===== src/rtl/fetch_seq_ctrl_if.sv =====
// Instruction-memory request/response and decode-side valid/ready bundle
// between the fetch sequencer (master) and its neighbours (slave).
interface fetch_seq_ctrl_if;
    logic        imem_req_valid;
    logic [31:0] imem_req_addr;
    logic        imem_req_ready;
    logic        imem_rsp_valid;
    logic [31:0] imem_rsp_data;
    logic        if_valid;
    logic [31:0] if_pc;
    logic [31:0] if_instr;
    logic        if_ready;

    modport master (
        output imem_req_valid, imem_req_addr, if_valid, if_pc, if_instr,
        input  imem_req_ready, imem_rsp_valid, imem_rsp_data, if_ready
    );

    modport slave (
        input  imem_req_valid, imem_req_addr, if_valid, if_pc, if_instr,
        output imem_req_ready, imem_rsp_valid, imem_rsp_data, if_ready
    );
endinterface


===== src/rtl/fetch_seq_ctrl.sv =====
// Multicycle RV32 fetch sequencer: one outstanding imem request, PC ownership,
// redirect handling with discard of stale responses, decode valid/ready hand-off.
module fetch_seq_ctrl #(
    parameter logic [31:0] RESET_PC = 32'h0000_0000
) (
    input  logic              clk,
    input  logic              rst_n,
    input  logic              halt,
    input  logic              redirect_valid,
    input  logic [31:0]       redirect_base,
    input  logic [31:0]       redirect_offset,
    fetch_seq_ctrl_if.master  bus,
    output logic [31:0]       fetch_pc,
    output logic              misalign_err
);

    typedef enum logic [1:0] {
        IDLE = 2'd0,
        REQ  = 2'd1,
        WAIT = 2'd2,
        HOLD = 2'd3
    } state_t;

    state_t      r_state, w_state_next;
    logic [31:0] r_pc, w_pc_next;
    logic [31:0] r_issued_pc, w_issued_pc_next;
    logic        r_discard, w_discard_next;
    logic        r_if_valid, w_if_valid_next;
    logic [31:0] r_if_pc, w_if_pc_next;
    logic [31:0] r_if_instr, w_if_instr_next;
    logic        r_misalign, w_misalign_next;

    logic [31:0] w_sum;
    logic [31:0] w_target;
    logic        w_handshake;
    state_t      w_resume;

    assign w_sum       = redirect_base + redirect_offset;
    assign w_target    = {w_sum[31:2], 2'b00};
    assign w_handshake = (r_state == REQ) && bus.imem_req_ready;
    assign w_resume    = halt ? IDLE : REQ;

    assign bus.imem_req_valid = (r_state == REQ);
    assign bus.imem_req_addr  = {r_pc[31:2], 2'b00};
    assign bus.if_valid       = r_if_valid;
    assign bus.if_pc          = r_if_pc;
    assign bus.if_instr       = r_if_instr;
    assign fetch_pc           = r_pc;
    assign misalign_err       = r_misalign;

    always_comb begin
        w_state_next     = r_state;
        w_pc_next        = r_pc;
        w_issued_pc_next = r_issued_pc;
        w_discard_next   = r_discard;
        w_if_valid_next  = r_if_valid;
        w_if_pc_next     = r_if_pc;
        w_if_instr_next  = r_if_instr;
        w_misalign_next  = 1'b0;

        if (redirect_valid) begin
            w_pc_next       = w_target;
            w_misalign_next = |w_sum[1:0];
        end

        case (r_state)
            IDLE: begin
                if (!halt) w_state_next = REQ;
            end
            REQ: begin
                if (w_handshake) begin
                    // The accepted request always carries the pre-redirect PC.
                    w_issued_pc_next = r_pc;
                    w_state_next     = WAIT;
                    if (redirect_valid) w_discard_next = 1'b1;
                    else                w_pc_next      = r_pc + 32'd4;
                end else if (halt) begin
                    w_state_next = IDLE;
                end
            end
            WAIT: begin
                if (bus.imem_rsp_valid) begin
                    w_discard_next = 1'b0;
                    if (r_discard || redirect_valid) begin
                        w_state_next = w_resume;
                    end else begin
                        w_if_valid_next = 1'b1;
                        w_if_pc_next    = r_issued_pc;
                        w_if_instr_next = bus.imem_rsp_data;
                        w_state_next    = HOLD;
                    end
                end else if (redirect_valid) begin
                    w_discard_next = 1'b1;
                end
            end
            HOLD: begin
                if (redirect_valid || bus.if_ready) begin
                    w_if_valid_next = 1'b0;
                    w_state_next    = w_resume;
                end
            end
            default: w_state_next = IDLE;
        endcase
    end

    always_ff @(posedge clk or negedge rst_n) begin
        if (!rst_n) begin
            r_state     <= IDLE;
            r_pc        <= RESET_PC;
            r_issued_pc <= 32'd0;
            r_discard   <= 1'b0;
            r_if_valid  <= 1'b0;
            r_if_pc     <= 32'd0;
            r_if_instr  <= 32'd0;
            r_misalign  <= 1'b0;
        end else begin
            r_state     <= w_state_next;
            r_pc        <= w_pc_next;
            r_issued_pc <= w_issued_pc_next;
            r_discard   <= w_discard_next;
            r_if_valid  <= w_if_valid_next;
            r_if_pc     <= w_if_pc_next;
            r_if_instr  <= w_if_instr_next;
            r_misalign  <= w_misalign_next;
        end
    end

endmodule


===== src/flat_wrapper.sv =====
// flat-port wrapper written by rule: the top's interface ports become plain ports
module fetch_seq_ctrl_flat 
#(
    parameter logic [31:0] RESET_PC = 32'h0000_0000
)
  (clk, rst_n, halt, redirect_valid, redirect_base, redirect_offset, fetch_pc, misalign_err, bus_imem_req_valid, bus_imem_req_addr, bus_if_valid, bus_if_pc, bus_if_instr, bus_imem_req_ready, bus_imem_rsp_valid, bus_imem_rsp_data, bus_if_ready);
  fetch_seq_ctrl_if bus_i ();
  input  logic clk;
  input  logic rst_n;
  input  logic halt;
  input  logic redirect_valid;
  input  logic [31:0] redirect_base;
  input  logic [31:0] redirect_offset;
  output logic [31:0] fetch_pc;
  output logic misalign_err;
  output wire logic [$bits(bus_i.imem_req_valid)-1:0] bus_imem_req_valid;
  output wire logic [$bits(bus_i.imem_req_addr)-1:0] bus_imem_req_addr;
  output wire logic [$bits(bus_i.if_valid)-1:0] bus_if_valid;
  output wire logic [$bits(bus_i.if_pc)-1:0] bus_if_pc;
  output wire logic [$bits(bus_i.if_instr)-1:0] bus_if_instr;
  input wire logic [$bits(bus_i.imem_req_ready)-1:0] bus_imem_req_ready;
  input wire logic [$bits(bus_i.imem_rsp_valid)-1:0] bus_imem_rsp_valid;
  input wire logic [$bits(bus_i.imem_rsp_data)-1:0] bus_imem_rsp_data;
  input wire logic [$bits(bus_i.if_ready)-1:0] bus_if_ready;
  assign bus_imem_req_valid = bus_i.imem_req_valid;
  assign bus_imem_req_addr = bus_i.imem_req_addr;
  assign bus_if_valid = bus_i.if_valid;
  assign bus_if_pc = bus_i.if_pc;
  assign bus_if_instr = bus_i.if_instr;
  assign bus_i.imem_req_ready = bus_imem_req_ready;
  assign bus_i.imem_rsp_valid = bus_imem_rsp_valid;
  assign bus_i.imem_rsp_data = bus_imem_rsp_data;
  assign bus_i.if_ready = bus_if_ready;
  fetch_seq_ctrl #(.RESET_PC(RESET_PC)) u_core (.clk(clk), .rst_n(rst_n), .halt(halt), .redirect_valid(redirect_valid), .redirect_base(redirect_base), .redirect_offset(redirect_offset), .bus(bus_i), .fetch_pc(fetch_pc), .misalign_err(misalign_err));
endmodule

===== config.mk =====
export PLATFORM = ihp-sg13g2
export DESIGN_NAME = fetch_seq_ctrl_flat
export DESIGN_NICKNAME = d
export VERILOG_FILES = /design/src/rtl/fetch_seq_ctrl_if.sv /design/src/rtl/fetch_seq_ctrl.sv /design/src/flat_wrapper.sv
export SDC_FILE = /design/constraint.sdc
export NUM_CORES = 1
export LEC_CHECK = 0
export BUFFER_PORTS_ARGS = -buffer_cell sg13g2_buf_2
export CAP_MARGIN = 15
export CORE_MARGIN = 22
export CORE_UTILIZATION = 48
export DETAILED_ROUTE_END_ITERATION = 12
export HOLD_SLACK_MARGIN = 0.12
export PLACE_DENSITY = 0.77
export REMOVE_ABC_BUFFERS = 1
export SLEW_MARGIN = 10
export SYNTH_ARGS = -nofsm -noshare
export SYNTH_HDL_FRONTEND = slang
export SYNTH_SLANG_ARGS = --single-unit

===== constraint.sdc =====
create_clock -name clk -period 2.2 [get_ports clk]
set_input_delay 0 -clock clk [delete_from_list [all_inputs] [get_ports clk]]
set_output_delay 0 -clock clk [all_outputs]
set_load 0.02 [all_outputs]

==> results of run 1 <==
## worst max-delay path by stage
stage	start	cells past startpoint	end	slack, ns
after detailed placement	u_core.r_state[1]$_DFFE_PN0P_	12	u_core.fetch_pc[28]$_DFF_PN0_	0.06
after CTS	redirect_offset[6]	14	u_core.fetch_pc[10]$_DFF_PN0_	0.02
after global placement	u_core.r_state[1]$_DFFE_PN0P_	12	u_core.fetch_pc[31]$_DFF_PN0_	0.09
after global routing	redirect_offset[4]	14	u_core.fetch_pc[14]$_DFF_PN0_	-0.05
final	redirect_offset[6]	15	u_core.fetch_pc[10]$_DFF_PN0_	0.10
after floorplan	u_core.r_state[0]$_DFFE_PN0P_	12	u_core.fetch_pc[31]$_DFF_PN0_	-1.37
## stage by stage
stage               std cells  hold WS (ns)  setup slack [ns]  utilization (%)
floorplan                 647        0.0528             -1.37                -
global placement          936         0.165            0.0932             56.1
detailed placement        936         0.160            0.0619             56.1
CTS                      1124         0.125            0.0195             70.0
global route             1133         0.168           -0.0464             70.5
finish                   1133         0.147             0.100             70.5
## cell usage in the layout, fill, tap and decap left out, drive strengths merged, types with 5 or more instances in the layout
master	synthesis	layout
a21o	16	16
a21oi	44	44
a221oi	11	11
a22oi	5	5
and2	13	13
and3	7	7
buf	72	347
dfrbpq	133	133
dlygate4sd3	0	134
inv	25	30
mux2	88	88
nand2	50	50
nand2b	6	6
nand3	14	14
nand4	6	6
nor2	47	47
nor3	7	7
nor4	6	6
o21ai	55	55
or2	12	12
xnor2	60	60
xor2	31	31
## cell type report
class                           count  area [sq um]
Tie cell                            2          14.5
Clock buffer                       49          1500
Sequential cell                   133          6520
Inverter                           25           136
Clock inverter                      5          27.2
Multi-Input combinational cell    487          5810
Fill cell                        1147          7880
Timing Repair Buffer              432          4780
## logic make-up (layout without fill, tap and decap cells)
logic type	count (synthesis)	in the layout	synth area share, %
flops	133	133	50.2
xor+xnor	91	91	10.2
simple gates	177	177	11.8
buf+inv	97	511	5.31
other cells	1	2	0.0559
mux	88	88	12.3
compound gates	131	131	10.1
## metal layers
layer   part of all wire [%]  GRT usage [%]  vias to the layer above
Metal1                     -              -                     3355
Metal2                    56           24.2                     2924
Metal5                     0              0                        -
Metal4                   1.5          0.134                        0
Metal3                    42           14.1                       76
## worst reg2reg max path, stage delays in order (launching register included)
cell      delay (ns)
dfrbpq_2        0.21
nand3_1         0.15
nor4_2          0.16
nand4_1         0.19
nor4_2          0.16
nand4_1         0.11
buf_2           0.11
nor4_2          0.10
and4_1          0.22
and2_2          0.14
nand4_1         0.14
xnor2_1         0.13
nor2_1          0.06
a21oi_1         0.04
## state kept, by name, summed over array words and instances, names as in the netlist
name                 cells
u_core.r_discard         1
u_core.r_issued_pc      32
u_core.bus.if_pc        32
u_core.fetch_pc         32
u_core.misalign_err      1
u_core.bus.if_valid      1
u_core.bus.if_instr     32
u_core.r_state           2
## where the power goes
| group | switching [uW] | internal [uW] |
|---|---|---|
| clock network | 876 | 2160 |
| registers | 390 | 4520 |
| logic | 1240 | 1320 |
## timing repair
| item | CTS | global route |
|---|---|---|
| setup buffers | 0 | 9 |
| endpoints found under the hold margin | 82 | 0 |
| resized for setup | 0 | 11 |
| hold buffers | 134 | 0 |
| endpoints found under the setup margin | 0 | 13 |
==> impl_metrics.json, run 1 <==
{
  "firstDrtPassIters": 4,
  "synth_area_leaders": "dfrbpq_1 50%, mux2_1 12%, xnor2_1 6.7%",
  "reg2reg_depth": 13,
  "peakVddDrop_mv": 9.94,
  "ys_ff_latch": 133,
  "io_pins": 234,
  "finalSetupViolations": 0,
  "grt_pass1_vias": 6527,
  "critPathMaxStageDelay_ns": 0.38,
  "power_density_mw_per_mm2": 559,
  "cp-start-kind": "input port",
  "worst_slew_pin_slew_ns": 0.302,
  "maxSlewHeadroom_pct": 88.0,
  "routedWlPerCell_um": 27.3,
  "crit_arrival_ns": 2.34,
  "synth_common_cells": "133 x dfrbpq_1, 88 x mux2_1, 69 x buf_1",
  "critical_path.max_fanout": 5,
  "cts_buffers": 49,
  "antenna_cells": 0,
  "synth_ff_type": "dfrbpq_1",
  "p_leak_uw": 0.678,
  "synth_cells": 718,
  "rsz0062_at_grt": "yes",
  "cts_tree": "built",
  "reg2reg_slack_ns": 0.15,
  "clkLatencyLatePin_ns": 0.36,
  "outcome": "finished, violations left",
  "crit_path_end_kind": "flip-flop",
  "final_antenna_net_count": 0,
  "start_util_pct": 48.6,
  "synth_top_area_share_pct": 50.2,
  "slew_viol_final": 0,
  "path_cells": "dlygate4sd3_1, buf_2, or2_1, nand2_1, nand4_1, buf_2, a21oi_2, a21oi_1, a221oi_1, nand2b_1, a21o_1, xnor2_1, dlygate4sd3_1, a21oi_1, dlygate4sd3_1",
  "finalCritPeriodShare_pct": 95.4,
  "place_congestion": 0.569,
  "crit_type": "in2reg",
  "fin_skew_ns": 0.00497,
  "grt_max_degree": 17,
  "crit_required_ns": 2.44,
  "drive_gt1_share_pct": 26.7,
  "wl_um": 30900,
  "cts.htree.levels": 5,
  "synth_warnings": 1,
  "clk_path_buf_depth": 3,
  "via_count": 6355,
  "antenna_found_initial": 0,
  "std_cell_rows": 43,
  "slowest_stage": "dlygate4sd3_1",
  "violations": "fanout limit",
  "vias_per_cell": 5.61,
  "place_area_sq_mm": 0.0150,
  "avgSynthCellArea_sq_um": 18.1,
  "grt_use_total_pct": 9.33,
  "yosysTopAreaCell": "dfrbpq_1",
  "rr_endpoint": "u_core.fetch_pc[31]$_DFF_PN0_",
  "path_clk_slew_ns": 0.02,
  "critPathBufInv": 5,
  "final_cell_area_sq_mm": 0.0188,
  "crit_top_cell": "dlygate4sd3_1",
  "metal4_length_um": 472,
  "core_sq_mm": 0.0267,
  "synth_area_sq_mm": 0.0130,
  "cts.sinks": 133,
  "drv_cap": 0,
  "synth_cell_types": 30,
  "max_freq_ghz": 0.476,
  "first_iter_violations": 277,
  "syn2layout_area_growth_pct": 44.9,
  "tns_ns": 0,
  "fp.dieH_um": 208,
  "ys_seq_area_share_pct": 50.2,
  "post-dp-hpwl_um": 21800,
  "crit_family": "buffers and inverters",
  "tapCellCount": 0,
  "drv_fanout": 1,
  "r2r_start": "u_core.fetch_pc[4]$_DFF_PN0_",
  "dieArea_sq_mm": 0.0434,
  "power_uw": 10500,
  "io_buffers": 231,
  "min_path_cells": 8,
  "min_to": "u_core.fetch_pc[18]$_DFF_PN0_",
  "drc": 0,
  "grt_overflow": 0,
  "hp-class": "in2reg",
  "finalHoldViolations": 0,
  "metal3_length_um": 13100,
  "grt_pass1_wl_um": 46000,
  "die_w_um": 208,
  "fin_nets": 1233,
  "wl_metal2_um": 17300,
  "synth_most_common_cell": "dfrbpq_1",
  "cts_root_buf": "buf_8",
  "period_needed_ns": 2.10,
  "hold_start": "redirect_base[17]"
}
Note: power is estimated with default switching activity, not from simulation.
==> run 2, diff against run 1 <==
--- a/config.mk
+++ b/config.mk
@@ -12,6 +12,7 @@
 export DETAILED_ROUTE_END_ITERATION = 12
 export HOLD_SLACK_MARGIN = 0.12
 export PLACE_DENSITY = 0.77
+export RECOVER_POWER = 25
 export REMOVE_ABC_BUFFERS = 1
 export SLEW_MARGIN = 10
 export SYNTH_ARGS = -nofsm -noshare
==> run 2 against run 1 <==
- the run still ends with fanout limit unresolved
- maximum frequency is 0.64% lower
- die area stayed put
- setup slack worse by 0.013 ns
- utilization is 0.46 points lower
- clock power hardly changed
- via count is 0.30% higher
- sequential power hardly changed
==> impl_metrics.json, run 2 (synthesis results as in run 1) <==
{
  "grt_pass1_vias": 6527,
  "antenna_found_initial": 0,
  "max_freq_ghz": 0.473,
  "cts_tree": "built",
  "mostFrequentLayoutCells": "172 x buf_2, 134 x dlygate4sd3_1, 129 x dfrbpq_1",
  "drv_cap": 0,
  "std_cell_rows": 43,
  "power_density_mw_per_mm2": 556,
  "clkLatencyLatePin_ns": 0.36,
  "crit_type": "in2reg",
  "final_antenna_net_count": 0,
  "cp-start-kind": "input port",
  "combPwrFrac_pct": 23.6,
  "rsz0062_at_grt": "yes",
  "period_needed_ns": 2.11,
  "path_clk_slew_ns": 0.02,
  "cts_buffers": 49,
  "via_count": 6374,
  "post-dp-hpwl_um": 21800,
  "grt_overflow": 0,
  "first_iter_violations": 251,
  "cts.sinks": 133,
  "drc": 0,
  "drv_fanout": 1,
  "routedWlPerCell_um": 27.2,
  "cts_root_buf": "buf_8",
  "finalSetupViolations": 0,
  "syn2layout_area_growth_pct": 43.9,
  "grt_max_degree": 17,
  "outcome": "finished, violations left",
  "fp.dieH_um": 208,
  "place_area_sq_mm": 0.0150,
  "core_sq_mm": 0.0267,
  "drive_gt1_share_pct": 20.7,
  "finalHoldViolations": 0,
  "firstDrtPassIters": 4,
  "crit_top_cell": "a21oi_1",
  "path_cells": "dlygate4sd3_1, buf_2, a22oi_1, or4_1, a21oi_1, nor4_2, nor4_1, a21oi_1, nor2_1, a21o_1, o21ai_1, xnor2_1, dlygate4sd3_1, a21oi_1",
  "finalCritPeriodShare_pct": 96.1,
  "metal3_length_um": 13000,
  "io_buffers": 231,
  "switching_power_uw": 2480,
  "final_cell_area_sq_mm": 0.0187,
  "p_int_uw": 7900,
  "peakVddDrop_mv": 9.90,
  "critical_path.max_fanout": 3,
  "switching_share_pct": 23.9,
  "worst_slew_pin_slew_ns": 0.308,
  "grt_use_total_pct": 9.33,
  "violations": "fanout limit",
  "metal4_length_um": 777,
  "wl_metal2_um": 17000,
  "crit_required_ns": 2.43,
  "tapCellCount": 0,
  "die_w_um": 208,
  "stdcell_count": 1133,
  "place_congestion": 0.569,
  "io_pins": 234,
  "dr.max_layer_used": "Metal4",
  "final_common_cell": "buf_2",
  "vias_per_cell": 5.63,
  "slew_viol_final": 0,
  "pwr-share-seq_pct": 47.2,
  "fin_skew_ns": 0.00489,
  "slowest_stage": "dlygate4sd3_1",
  "fin_nets": 1233,
  "hp-class": "in2reg",
  "clk_path_buf_depth": 3,
  "maxSlewHeadroom_pct": 87.7,
  "crit_arrival_ns": 2.35,
  "crit_path_end_kind": "flip-flop",
  "critPathMaxStageDelay_ns": 0.39,
  "antenna_cells": 0,
  "grt_pass1_wl_um": 46000,
  "start_util_pct": 48.6,
  "wl_um": 30800,
  "dieArea_sq_mm": 0.0434,
  "place_inst": 936,
  "p_leak_uw": 0.674,
  "nFillCells": 1187,
  "clockPowerShare_pct": 29.2,
  "cts.htree.levels": 5
}
==> run 2: cell types whose count changed in the layout (fill, tap and decap cells not counted) <==
cell,before,now
buf_1,59,126
buf_2,239,172
==> run 2: final timing paths <==
check	start	to	slack, ns	depth (start not counted)
worst max-delay path	redirect_base[0]	u_core.fetch_pc[14]$_DFF_PN0_	0.09	14
worst min-delay path	redirect_base[17]	u_core.fetch_pc[18]$_DFF_PN0_	0.15	8
worst max register to register	u_core.fetch_pc[4]$_DFF_PN0_	u_core.fetch_pc[31]$_DFF_PN0_	0.15	13
worst min register to register	u_core.fetch_pc[1]$_DFFE_PN0P_	u_core.fetch_pc[1]$_DFFE_PN0P_	0.28	1
max in group asynchronous	rst_n	u_core.bus.if_instr[6]$_DFFE_PN0P_	1.10	5
min in group asynchronous	rst_n	u_core.r_state[1]$_DFFE_PN0P_	0.36	2
==> run 2: worst max-delay path: cells and delay by family <==
kind                      cells  cell delay [ns]
buffers and inverters         3             0.82
xor gates and xnor gates      1             0.10
and+or+nand+nor               4             0.77
AOI/OAI and AO/OA             6             0.65
==> run 2: repair_timing <==
item,CTS,global route
setup buffers,0,9
resized for setup,0,11
hold endpoints to repair,82,0
setup endpoints to repair,0,13
hold buffers,134,0
==> run 2: per-stage QoR <==
stage	total power, uW	utilization, %	setup TNS, ns	hold WS [ns]	setup WS (ns)
after CTS	10500	70.0	0	0.125	0.0195
final	10400	70.0	0	0.151	0.0868
after floorplan	6160	-	-19.57	0.0528	-1.37
after global placement	7120	56.1	0	0.165	0.0932
after global routing	10800	70.0	-0.0492	0.168	-0.0464
after detailed placement	7170	56.1	0	0.160	0.0619
==> run 2: final cells by class <==
class / instances / area [sq um] / share of cell area [%]
Tie cell: 2 / 14.5 / 0.0777
Inverter: 25 / 136 / 0.729
Timing Repair Buffer: 432 / 4660 / 25.0
Multi-Input combinational cell: 487 / 5810 / 31.1
Clock inverter: 5 / 27.2 / 0.146
Clock buffer: 49 / 1500 / 8.05
Sequential cell: 133 / 6520 / 34.9
==> run 2: routing by layer <==
metal,up-vias,track usage [%]
Metal5,-,0
Metal4,0,0.134
Metal3,103,14.1
Metal2,2917,24.2
Metal1,3354,-
==> run 2: power groups by stage <==
| stage | combinational, uW | clock (uW) | sequential (uW) |
|---|---|---|---|
| 2_1_floorplan | 913 | 0 | 5250 |
| 3_3_place_gp | 2220 | 0 | 4900 |
| 3_5_place_dp | 2250 | 0 | 4920 |
| 4_1_cts | 2540 | 3060 | 4910 |
| 5_1_grt | 2660 | 3180 | 4980 |
| 6_report | 2450 | 3030 | 4900 |
